File: config.mk
export PLATFORM = asap7
export DESIGN_NAME = ib_fetch_ctrl
export DESIGN_NICKNAME = d
export VERILOG_FILES = /design/src/rtl/sys_defs.sv /design/src/rtl/fetch_pending_q.sv /design/src/rtl/ib_fetch_ctrl.sv
export SDC_FILE = /design/constraint.sdc
export NUM_CORES = 1
export LEC_CHECK = 0
export BUFFER_PORTS_ARGS = -buffer_cell BUFx4_ASAP7_75t_R
export CAP_MARGIN = 20
export CORE_ASPECT_RATIO = 1.2
export CORE_UTILIZATION = 40
export CORNER = WC
export DETAILED_ROUTE_END_ITERATION = 6
export PLACE_DENSITY = 0.7
export SKIP_LAST_GASP = 1
export SYNTH_ARGS = -nofsm -noshare
export SYNTH_HDL_FRONTEND = slang
export SYNTH_SLANG_ARGS = --single-unit
File: constraint.sdc
# times in ps, capacitances in fF
create_clock -name clock -period 703 [get_ports clock]
set_input_delay 140.6 -clock clock [delete_from_list [all_inputs] [get_ports clock]]
set_output_delay 140.6 -clock clock [all_outputs]
set_load 0.5 [all_outputs]
File: src/rtl/sys_defs.sv
// Shared fetch-side types: bus commands, memory tags and
// the instruction-buffer row packet.
package sys_defs;

  typedef logic [3:0] MEM_TAG;

  typedef enum logic [1:0] {
    BUS_NONE  = 2'h0,
    BUS_LOAD  = 2'h1,
    BUS_STORE = 2'h2
  } BUS_COMMAND;

  typedef struct packed {
    logic        valid;
    logic [31:0] inst;
    logic [31:0] NPC;
    logic [31:0] PC;
  } IF_IB_PACKET;

  typedef struct packed {
    MEM_TAG      tag;
    logic [31:0] pc;
    logic        stale;
  } FETCH_PENDING_ENTRY;

endpackage

File: src/rtl/fetch_pending_q.sv
// Circular queue of outstanding fetch transactions.
// All entries can be marked stale at once on a flush.
import sys_defs::*;

module fetch_pending_q #(
  parameter int DEPTH = 4,
  localparam int PW = (DEPTH > 1) ? $clog2(DEPTH) : 1,
  localparam int CW = $clog2(DEPTH + 1)
) (
  input  logic               clock,
  input  logic               reset,
  input  logic               push_i,
  input  FETCH_PENDING_ENTRY push_entry_i,
  input  logic               pop_i,
  input  logic               mark_all_stale_i,
  output FETCH_PENDING_ENTRY head_o,
  output logic               full_o,
  output logic               empty_o
);

  FETCH_PENDING_ENTRY mem_q [DEPTH];
  logic [PW-1:0]      head_q;
  logic [PW-1:0]      tail_q;
  logic [CW-1:0]      count_q;

  function automatic logic [PW-1:0] wrap_inc(input logic [PW-1:0] p);
    return (p == PW'(DEPTH - 1)) ? '0 : p + PW'(1);
  endfunction

  assign head_o  = mem_q[head_q];
  assign full_o  = (count_q == CW'(DEPTH));
  assign empty_o = (count_q == '0);

  always_ff @(posedge clock) begin
    if (reset) begin
      head_q  <= '0;
      tail_q  <= '0;
      count_q <= '0;
      for (int i = 0; i < DEPTH; i++) mem_q[i] <= '0;
    end else begin
      if (mark_all_stale_i)
        for (int i = 0; i < DEPTH; i++) mem_q[i].stale <= 1'b1;
      if (push_i) begin
        mem_q[tail_q] <= push_entry_i;
        tail_q        <= wrap_inc(tail_q);
      end
      if (pop_i) head_q <= wrap_inc(head_q);
      count_q <= count_q + CW'(push_i) - CW'(pop_i);
    end
  end

endmodule

File: src/rtl/ib_fetch_ctrl.sv
// Fetch sequencer: issues 64-bit imem loads under a credit
// limit and writes two-instruction rows to the inst buffer.
import sys_defs::*;

module ib_fetch_ctrl #(
  parameter int          IB_DEPTH = 16,
  parameter int          MAX_OUT  = 4,
  parameter logic [31:0] RESET_PC = 32'h0
) (
  input  logic        clock,
  input  logic        reset,
  input  logic        squash,
  input  logic [31:0] redirect_pc,
  input  logic        ib_pop,
  input  logic [3:0]  Imem2proc_transaction_tag,
  input  logic [63:0] Imem2proc_data,
  input  logic [3:0]  Imem2proc_data_tag,
  output logic [1:0]  proc2Imem_command,
  output logic [31:0] proc2Imem_addr,
  output IF_IB_PACKET if_ib_packet [0:1]
);

  localparam int CRW = $clog2(IB_DEPTH + 1);

  logic [31:0]        fetch_pc_q, fetch_pc_d;
  logic [CRW-1:0]     credit_q, credit_d;
  IF_IB_PACKET        pkt_q [0:1];
  IF_IB_PACKET        pkt_d [0:1];
  FETCH_PENDING_ENTRY head;
  FETCH_PENDING_ENTRY push_entry;
  logic               q_full, q_empty;
  logic               issue, accept, resp;
  logic [31:0]        aligned_pc;

  assign aligned_pc = {fetch_pc_q[31:3], 3'b000};
  assign issue  = !reset && !squash && (credit_q != '0) && !q_full;
  assign accept = issue && (Imem2proc_transaction_tag != '0);
  assign resp   = (Imem2proc_data_tag != '0) && !q_empty
                  && (Imem2proc_data_tag == head.tag);

  assign proc2Imem_command = issue ? BUS_LOAD : BUS_NONE;
  assign proc2Imem_addr    = issue ? aligned_pc : '0;
  assign if_ib_packet[0]   = pkt_q[0];
  assign if_ib_packet[1]   = pkt_q[1];

  assign push_entry = '{tag: Imem2proc_transaction_tag,
                        pc: fetch_pc_q, stale: 1'b0};

  fetch_pending_q #(.DEPTH(MAX_OUT)) u_q (
    .clock            (clock),
    .reset            (reset),
    .push_i           (accept),
    .push_entry_i     (push_entry),
    .pop_i            (resp),
    .mark_all_stale_i (squash),
    .head_o           (head),
    .full_o           (q_full),
    .empty_o          (q_empty)
  );

  always_comb begin
    fetch_pc_d = fetch_pc_q;
    credit_d   = credit_q;
    pkt_d[0]   = '0;
    pkt_d[1]   = '0;
    if (squash) begin
      fetch_pc_d = redirect_pc;
      credit_d   = CRW'(IB_DEPTH);
    end else begin
      if (accept) fetch_pc_d = aligned_pc + 32'd8;
      case ({accept, ib_pop})
        2'b10:   credit_d = credit_q - CRW'(1);
        2'b01:   credit_d = (credit_q == CRW'(IB_DEPTH)) ?
                            credit_q : credit_q + CRW'(1);
        default: credit_d = credit_q;
      endcase
      // A half-row fetch (pc[2]=1) uses only the upper word
      if (resp && !head.stale) begin
        pkt_d[0].valid = 1'b1;
        pkt_d[0].PC    = head.pc;
        pkt_d[0].NPC   = head.pc + 32'd4;
        if (!head.pc[2]) begin
          pkt_d[0].inst  = Imem2proc_data[31:0];
          pkt_d[1].valid = 1'b1;
          pkt_d[1].inst  = Imem2proc_data[63:32];
          pkt_d[1].PC    = head.pc + 32'd4;
          pkt_d[1].NPC   = head.pc + 32'd8;
        end else begin
          pkt_d[0].inst  = Imem2proc_data[63:32];
        end
      end
    end
  end

  always_ff @(posedge clock) begin
    if (reset) begin
      fetch_pc_q <= RESET_PC;
      credit_q   <= CRW'(IB_DEPTH);
      pkt_q[0]   <= '0;
      pkt_q[1]   <= '0;
    end else begin
      fetch_pc_q <= fetch_pc_d;
      credit_q   <= credit_d;
      pkt_q[0]   <= pkt_d[0];
      pkt_q[1]   <= pkt_d[1];
    end
  end

endmodule

==> results.json, run 1 <==
{
  "status": "finished, final reports clean",
  "numCtsBuffers": 21,
  "worstPathRequired_ps": 562,
  "max_freq_ghz": 1.474,
  "path_common_cell": "BUFx4",
  "synth_area_leaders": "DFFHQNx1 44%, OAI21x1 7.3%, OR3x1 5.3%",
  "reg2reg_to": "pkt_q[0][192]",
  "leakagePower_uw": 4.422,
  "fp.coreArea_um2": 625.8,
  "firstDrtPassIters": 7,
  "hp-class": "input pin to register",
  "die-height_um": 29.58,
  "num_antenna_cells": 0,
  "holdPathStages": 2,
  "whs_endpoint": "pkt_q[0][166]",
  "path_cells": "AND4x1, AO221x2, BUFx4, NOR2x1, BUFx4",
  "clockBufferDepth": 3,
  "first_global_vias": 15750,
  "tritoncts": "done",
  "regArea_um2": 111.4,
  "slew_headroom_pct": 23.90,
  "grtUsagem4_pct": 2.556,
  "endpoint_kind": "output port",
  "finalHoldViolations": 0,
  "min_period_ps": 678.3,
  "rsz0062_at_grt": "false",
  "drt-m2-wl_um": 2286,
  "r2r_cells": 8,
  "finalClockSkew_ps": 16.94,
  "power_density_nw_per_um2": 3605,
  "dp_hpwl_um": 4158,
  "cp_slowest_stage_delay_ps": 101,
  "synth_flop_cell": "DFFHQNx1",
  "ys_ff_latch": 382,
  "yosys.cell_types.count": 50,
  "whs_ps": 44.68,
  "post-route-util_pct": 46.50,
  "irDropWorstVdd_uv": 1714,
  "min-delay-start": "Imem2proc_data[37]",
  "drv_slew": 0,
  "yosysSeqAreaShare_pct": 43.93,
  "fillers": 2901,
  "die_x_um": 24.99,
  "setup_tns_ps": 0,
  "synth_cells": 1964,
  "syn_area_um2": 253.6,
  "io_pins": 336,
  "wire_per_inst_um": 2.380,
  "setup-violations-final": 0,
  "grt.busiest_layer": "M2",
  "grt_max_degree": 107,
  "grt_pass1_wl_um": 8604,
  "dr_wl_m4_um": 682,
  "multi_input_area_um2": 113.7,
  "cts_sinks": 382,
  "drc_errors": 0,
  "drive_above_1_share_pct": 36.81,
  "routed_wl_um": 5705,
  "use_m2_pct": 22.22,
  "initial_core_util_pct": 40.52,
  "place.gp.congestion": 0.5834,
  "clk_latency_ps": 135,
  "ys_warn_count": 1,
  "die-area_um2": 739.1,
  "cts-root-buf": "BUFx8",
  "synth_top_cell_by_area": "DFFHQNx1",
  "vias": 17280,
  "via_per_inst": 7.209,
  "cpMaxStageDelayCell": "DFFHQNx1",
  "worstSetupStartpointType": "register",
  "syn_avg_cell_area_um2": 0.1291,
  "m3WireLength_um": 2632,
  "path_class": "register to output port",
  "async_flop_share_pct": 0,
  "crit_fanout": 28,
  "grt_overflow": 0,
  "rows": 101,
  "track_usage_pct": 8.996,
  "ant_nets": 0,
  "r2r_setup_slack_ps": 26,
  "synth_top_area_share_pct": 43.93,
  "port_buffers": 330,
  "h-tree-depth": 1,
  "grt_util_m3_pct": 17.83,
  "drv_cap": 0,
  "post-route-period-util_pct": 96.48,
  "clk_pin_slew_ps": 24,
  "worst_slew_pin_slew_ps": 243.5,
  "final_nets": 2291,
  "areaGrowthSynthToFinish_pct": 14.76,
  "first_iter_violations": 387,
  "arrival_ps": 538
}
[repair_timing]
action                                  CTS  global route
hold buffers                              0             0
endpoints found under the setup margin    0             5
gates resized for setup                   0             1
setup buffers                             0             0
[per-layer routing]
metal / up-vias / share of wire [%]
M1: 6759 / -
M2: 9316 / 40
M3: 1089 / 46
M4: 116 / 12
M5: 0 / 1.8
M6: 0 / 0
M7: - / 0
[power by group]
part | internal, uW | leakage [uW] | switching (uW)
Combinational | 75.3 | 3.28 | 80.1
Sequential | 532 | 0.976 | 15.1
Clock | 171 | 0.165 | 172
[area by class of cell]
type                    count  share of cell area (%)
multi-input cells        1103                   39.06
flip-flops and latches    382                   38.29
repair buffers            399                   13.73
inverters                 269                   4.088
clock buffers              29                   2.470
well taps                 202                   2.024
clock inverters             8                  0.2705
tie cells                   5                 0.07515
[worst max-delay path by stage]
| stage | startpoint | depth (start not counted) | endpoint |
|---|---|---|---|
| 2_1_floorplan | register | 11 | pkt_q[0][57] |
| 3_3_place_gp | register | 7 | pkt_q[0][192] |
| 3_5_place_dp | register | 9 | pkt_q[0][140] |
| 4_1_cts | credit_q[0] | 5 | proc2Imem_addr[13] |
| 5_1_grt | credit_q[0] | 5 | proc2Imem_addr[13] |
| 6_report | credit_q[0] | 5 | proc2Imem_addr[13] |
[critical path, delay by kind of cell, from the launching register on]
family | cells | cell delay, ps
AND/OR/NAND/NOR | 2 | 105
flip-flops | 1 | 101
AO/OA/AOI/OAI | 1 | 51
buffers and inverters | 2 | 138
[Yosys cell counts, drive strengths merged, types with 16 or more instances]
master / count
BUF: 209
OAI21: 158
NAND2: 91
OA21: 45
AO211: 17
DFFHQN: 382
AND3: 103
AND4: 16
OR2: 34
INV: 269
AO21: 83
OR3: 154
XNOR2: 21
NOR2: 69
OA211: 72
AND2: 148
[cell families after synthesis]
family / Yosys count / synth area share (%)
simple gates: 651 / 23.23
buf+inv: 478 / 11.24
compound gates: 415 / 19.20
flops: 382 / 43.93
xor+xnor: 35 / 2.219
fa+ha+maj: 2 / 0.1610
other cells: 1 / 0.01725
[flip-flops by register name, indices dropped and copies added (netlist names), named ones only]
name / cells
fetch_pc_q: 32
u_q.tail_q: 2
credit_q: 5
u_q.head_q: 2
pkt_q: 188
u_q.count_q: 3
u_q.mem_q: 148
[layout by cell type, fill, tap and decap left out, types with 3 or more instances in the layout]
master	instances
OAI21x1	158
INVx6	3
OR4x1	8
AND2x2	148
INVx2	3
NOR2x1	69
OA211x2	72
BUFx8	3
DFFHQNx1	380
OR5x1	7
BUFx4f	4
BUFx6f	11
BUFx2	43
AND4x1	16
AND5x1	5
XNOR2x2	20
AO211x2	17
OR3x1	153
OA21x2	45
BUFx5	6
OR2x2	33
AO32x1	5
INVx3	5
AOI21x1	10
XOR2x2	14
BUFx4	330
NAND3x1	4
NOR3x1	7
AO21x1	83
AND3x1	102
AOI221x1	4
INVx1	264
AOI22x1	5
NAND2x1	90
BUFx3	12
TIELOx1	5
AOI211x1	7
BUFx16f	18
[through the flow]
| stage | worst slack [ps] | area (um2) | cells | total power (uW) |
|---|---|---|---|---|
| global route | 2.514 | 291.0 | 2397 | 1075 |
| finish | 24.73 | 291.0 | 2397 | 1049 |
| CTS | 4.498 | 291.0 | 2397 | 1053 |
| detailed placement | 45.89 | 283.0 | 2360 | 723.5 |
| global placement | 53.92 | 283.0 | 2360 | 721.9 |
| floorplan | 104.6 | 253.8 | 1968 | 689.5 |
No activity file was read; power rests on OpenSTA's default activity.
==> run 2: changes to the inputs <==
==> constraint.sdc (replaced) <==
# times in ps, capacitances in fF
create_clock -name clock -period 703 [get_ports clock]
set_input_delay 35.15 -clock clock [delete_from_list [all_inputs] [get_ports clock]]
set_output_delay 35.15 -clock clock [all_outputs]
set_load 0.5 [all_outputs]
==> run 2 against run 1 <==
- routed wire length grew 2.7%
- clock skew shrank 1.0 ps
- first-iteration DRC count shrank 11%
- die area is the same
- final cell count grew 8.8%
- register-to-register slack lost 13 ps
- combinational power grew 7%
- critical path type is now register to register
- largest cell class unchanged
- highest routed layer unchanged
==> results.json, run 2 (synthesis gave the netlist of run 1 again) <==
{
  "grt_overflow": 0,
  "grt_pass1_wl_um": 8882,
  "leakagePower_uw": 4.685,
  "min_period_ps": 690.1,
  "rows": 101,
  "regMostFlops": "pkt_q",
  "via_per_inst": 7.003,
  "cts_resized": 0,
  "die-height_um": 29.58,
  "worstPathRequired_ps": 808,
  "rsz0062_at_grt": "true",
  "num_antenna_cells": 0,
  "whs_endpoint": "pkt_q[0][82]",
  "reg2reg_to": "pkt_q[0][192]",
  "final_nets": 2502,
  "finalClockSkew_ps": 15.94,
  "r2r_setup_slack_ps": 13,
  "placed_cells": 2350,
  "first_global_vias": 16710,
  "dp_hpwl_um": 4124,
  "drc_errors": 0,
  "power_density_nw_per_um2": 3606,
  "finalWorstSetupSlack_ps": 12.95,
  "die_x_um": 24.99,
  "h-tree-depth": 1,
  "drt-m2-wl_um": 2338,
  "dr_wl_m4_um": 662,
  "post-route-util_pct": 49.16,
  "drv_cap": 0,
  "placed_area_um2": 281.9,
  "first_iter_violations": 344,
  "setup-violations-final": 0,
  "finalHoldViolations": 0,
  "top_regs": "pkt_q: 188 flops, u_q.mem_q: 148 flops, fetch_pc_q: 32 flops",
  "path_class": "register to register",
  "initial_core_util_pct": 40.52,
  "hp-class": "input pin to register",
  "place_ws_ps": 28.76,
  "place.gp.congestion": 0.5790,
  "drv_slew": 0,
  "fillers": 2829,
  "routed_wl_um": 5861,
  "largest_reg_flops": 188,
  "vias": 18270,
  "firstDrtPassIters": 4,
  "post-route-period-util_pct": 98.16,
  "max_freq_ghz": 1.449,
  "io_pins": 336,
  "port_buffers": 330,
  "cts_sinks": 382,
  "worstSetupStartpointType": "register",
  "worst_slew_pin_slew_ps": 264.9,
  "ant_nets": 0,
  "final_common_cell": "DFFHQNx1",
  "numCtsBuffers": 22,
  "areaGrowthSynthToFinish_pct": 21.32,
  "holdPathStages": 4,
  "clk_latency_ps": 135,
  "clockBufferDepth": 3,
  "fp.coreArea_um2": 625.8,
  "power_uw": 1110,
  "min-delay-start": "Imem2proc_data[50]",
  "final_cell_mix": "380 x DFFHQNx1, 329 x BUFx4, 265 x BUFx2, 264 x INVx1, 158 x OAI21x1",
  "tritoncts": "done",
  "final_cell_count_no_fill": 2609,
  "crit_fanout": 85,
  "track_usage_pct": 9.235,
  "arrival_ps": 795,
  "die-area_um2": 739.1,
  "grt_max_degree": 109,
  "wire_per_inst_um": 2.246,
  "fin_area_um2": 307.7,
  "clk_pin_slew_ps": 25,
  "irDropWorstVdd_uv": 1791,
  "r2r_cells": 8,
  "m3WireLength_um": 2741,
  "endpoint_kind": "register",
  "status": "finished, final reports clean",
  "drive_above_1_share_pct": 42.38,
  "cts-root-buf": "BUFx8",
  "slew_headroom_pct": 17.22
}
==> run 2: changes by cell type in the layout (fill, tap and decap cells not counted), sizes merged <==
cell,change
BUF,+213
CKINVDC,+1
INV,-2
==> run 2: worst max path at each step <==
stage	from	to	slack, ps	depth (start not counted)
CTS	register	pkt_q[0][140]	18	9
global placement	register	pkt_q[0][159]	41	8
floorplan	register	pkt_q[0][57]	105	11
detailed placement	register	pkt_q[0][140]	29	9
global route	register	pkt_q[0][140]	-0.3	9
finish	register	pkt_q[0][192]	13	8
==> run 2: report_power, final <==
part	switching (uW)	internal, uW	total (uW)	leakage [uW]
logic	82.5	84.5	170	3.51
registers	15.4	532	548	0.976
clock network	177	214	391	0.203
total	275	830	1110	4.69
==> run 2: through the flow <==
stage	hold WS, ps	setup TNS [ps]
global placement	77.87	0
floorplan	38.01	0
CTS	0.4351	0
finish	7.223	0
detailed placement	78.27	0
global route	1.036	-0.2930
==> run 2: repair_timing <==
item	in CTS	in global routing
hold endpoints to repair	114	1
hold buffers	219	1
setup endpoints to repair	0	1
setup buffers	0	0
==> run 2: per-layer routing <==
layer / part of all wire, % / global-route usage [%] / vias to the layer above
M1: - / - / 7182
M2: 40 / 22.86 / 9778
M3: 47 / 18.58 / 1187
M4: 11 / 2.112 / 123
M5: 2.0 / 1.395 / 0
M6: 0 / 0 / 0
M7: 0 / 0 / -
==> run 2: critical path, stage by stage (launching register included) <==
cell and delay [ps]:
DFFHQNx3 169, OA211x2 83, OR3x1 54, AO211x2 40, OR4x1 79, INVx5 28
BUFx6f 73, AND3x1 65, BUFx2 30
==> run 2: layout make-up <==
class / instances / area, um2 / share of cell area [%]
inverter: 269 / 11.90 / 3.867
timing repair buffer: 609 / 54.82 / 17.82
sequential: 382 / 111.4 / 36.22
clock inverter: 7 / 0.8748 / 0.2843
multi-input combinational: 1103 / 113.7 / 36.94
tap: 202 / 5.890 / 1.915
clock buffer: 32 / 8.865 / 2.881
tie: 5 / 0.2187 / 0.07108
==> run 3: changes to the inputs <==
- CORE_UTILIZATION: 40 -> 55
- PLACE_DENSITY: 0.7 -> 0.87
- clock period: 703 -> 690 ps (I/O delays scaled with it)
==> run 3 against run 2 <==
- clock skew rose by 1.3 ps
- sequential share of layout area is 0.16 points higher
- final cell count decreased by 1.5%
- hold slack got worse by 3.1 ps
- largest power group unchanged
- first-iteration DRC count grew 31%
- critical path depth rose by 2
- core utilization up 18 points
- global-route usage is 3.4 points higher
- via count up 2.4%
- non-clock buffer count fell by 7
- combinational power grew 2%
- highest routed layer unchanged
- final area decreased by 0.45%
==> results.json, run 3 (synthesis gave the netlist of run 1 again) <==
{
  "status": "finished, final reports clean",
  "m3WireLength_um": 3143,
  "ant_nets": 0,
  "reg2reg_to": "pkt_q[0][178]",
  "drt-m2-wl_um": 2045,
  "finalHoldViolations": 0,
  "final_nets": 2494,
  "die_x_um": 21.60,
  "r2r_setup_slack_ps": 19,
  "rsz0062_at_grt": "false",
  "vias": 18710,
  "endpoint_kind": "register",
  "setup-violations-final": 0,
  "areaGrowthSynthToFinish_pct": 20.78,
  "crit_fanout": 46,
  "leakagePower_uw": 4.674,
  "num_antenna_cells": 0,
  "cts_setup_buffers": 0,
  "power_density_nw_per_um2": 3665,
  "die-height_um": 25.52,
  "final_common_cell": "DFFHQNx1",
  "slew_headroom_pct": 6.067,
  "holdPathStages": 4,
  "clockBufferDepth": 3,
  "hp-class": "input pin to register",
  "r2r_cells": 10,
  "via_per_inst": 7.280,
  "max_freq_ghz": 1.490,
  "whs_endpoint": "pkt_q[0][92]",
  "final_cell_mix": "380 x DFFHQNx1, 329 x BUFx4, 264 x INVx1, 254 x BUFx2, 158 x OAI21x1",
  "cts_resized": 0,
  "drv_slew": 0,
  "worstPathRequired_ps": 798,
  "grt_pass1_wl_um": 9056,
  "arrival_ps": 779,
  "worst_slew_pin_slew_ps": 300.6,
  "tritoncts": "done",
  "placed_cells": 2322,
  "clk_latency_ps": 133,
  "regMostFlops": "pkt_q",
  "routed_wl_um": 6141,
  "finalWorstSetupSlack_ps": 19.04,
  "clk_pin_slew_ps": 24,
  "path_class": "register to register",
  "fillers": 1732,
  "cts_sinks": 382,
  "top_regs": "pkt_q: 188 flops, u_q.mem_q: 148 flops, fetch_pc_q: 32 flops",
  "drv_cap": 0,
  "post-route-period-util_pct": 97.24,
  "firstDrtPassIters": 4,
  "port_buffers": 330,
  "first_global_vias": 17260,
  "drive_above_1_share_pct": 42.16,
  "place.gp.congestion": 0.5586,
  "cts-root-buf": "BUFx8",
  "min-delay-start": "Imem2proc_data[60]",
  "dr_wl_m4_um": 828,
  "irDropWorstVdd_uv": 1876,
  "top_layer": "M5",
  "setup_tns_ps": 0,
  "io_pins": 336,
  "min_period_ps": 671.0,
  "drc_errors": 0,
  "final_cell_count_no_fill": 2570,
  "h-tree-depth": 1,
  "finalClockSkew_ps": 17.26,
  "largest_reg_flops": 188,
  "track_usage_pct": 12.63,
  "dp_hpwl_um": 3933,
  "numCtsBuffers": 21,
  "fp.coreArea_um2": 453.9,
  "first_iter_violations": 450,
  "initial_core_util_pct": 55.87,
  "holdBufCountCts": 201,
  "grt_overflow": 0,
  "rows": 86,
  "place_ws_ps": 36.84,
  "die-area_um2": 551.3,
  "grt_max_degree": 92,
  "wire_per_inst_um": 2.389,
  "worstSetupStartpointType": "register"
}
-- run 3: changes by cell type in the layout (fill, tap and decap cells not counted), sizes merged --
cell,change
INV,-1
CKINVDC,+2
BUF,-10
-- run 3: through the flow --
| stage | utilization, % | hold WS [ps] | cell area (um2) | total power, uW |
|---|---|---|---|---|
| after detailed placement | 61.92 | 77.56 | 281.1 | 732.2 |
| after global placement | 61.92 | 77.19 | 281.1 | 729.9 |
| after CTS | 67.32 | 0.1914 | 305.6 | 1117 |
| after global routing | 67.48 | -0.2200 | 306.3 | 1143 |
| after floorplan | - | 37.36 | 253.8 | 702.4 |
| final | 67.48 | 4.132 | 306.3 | 1123 |
-- run 3: routing by layer --
layer  vias to the layer above  GRT usage, %
M1                        7165             -
M2                        9890         28.78
M3                        1509         27.46
M4                         146         2.925
M5                           0         1.843
M6                           0             0
M7                           -             0
-- run 3: how the worst max path moves through the flow --
stage                        start             to  slack [ps]
after floorplan           register   pkt_q[0][57]          92
after global placement    register  pkt_q[0][140]          46
after detailed placement  register  pkt_q[0][140]          37
after CTS                 register  pkt_q[0][140]          36
after global routing      register  pkt_q[0][187]           7
final                     register  pkt_q[0][178]          19
-- run 3: cell type report --
cell class              count  area [um2]  share of cell area [%]
multi-input cells        1103       113.7                   37.11
flip-flops and latches    382       111.4                   36.38
repair buffers            602       54.21                   17.70
inverters                 269       11.90                   3.884
clock buffers              29       8.325                   2.718
well taps                 172       5.016                   1.637
clock inverters             8       1.531                  0.4998
tie cells                   5      0.2187                 0.07140
-- run 3: report_power, final --
part / switching, uW / internal, uW
Clock: 182 / 208
Combinational: 85.7 / 85.3
Sequential: 15.8 / 541
Total: 284 / 834
-- run 3: worst max-delay path: stages, from the launching register on --
cell and delay (ps):
DFFHQNx2 110, INVx2 49, OA211x2 78, OR3x1 56, AO211x2 41, OR4x1 78
INVx5 22, BUFx6f 46, BUFx6f 61, AND3x1 54, BUFx2 31
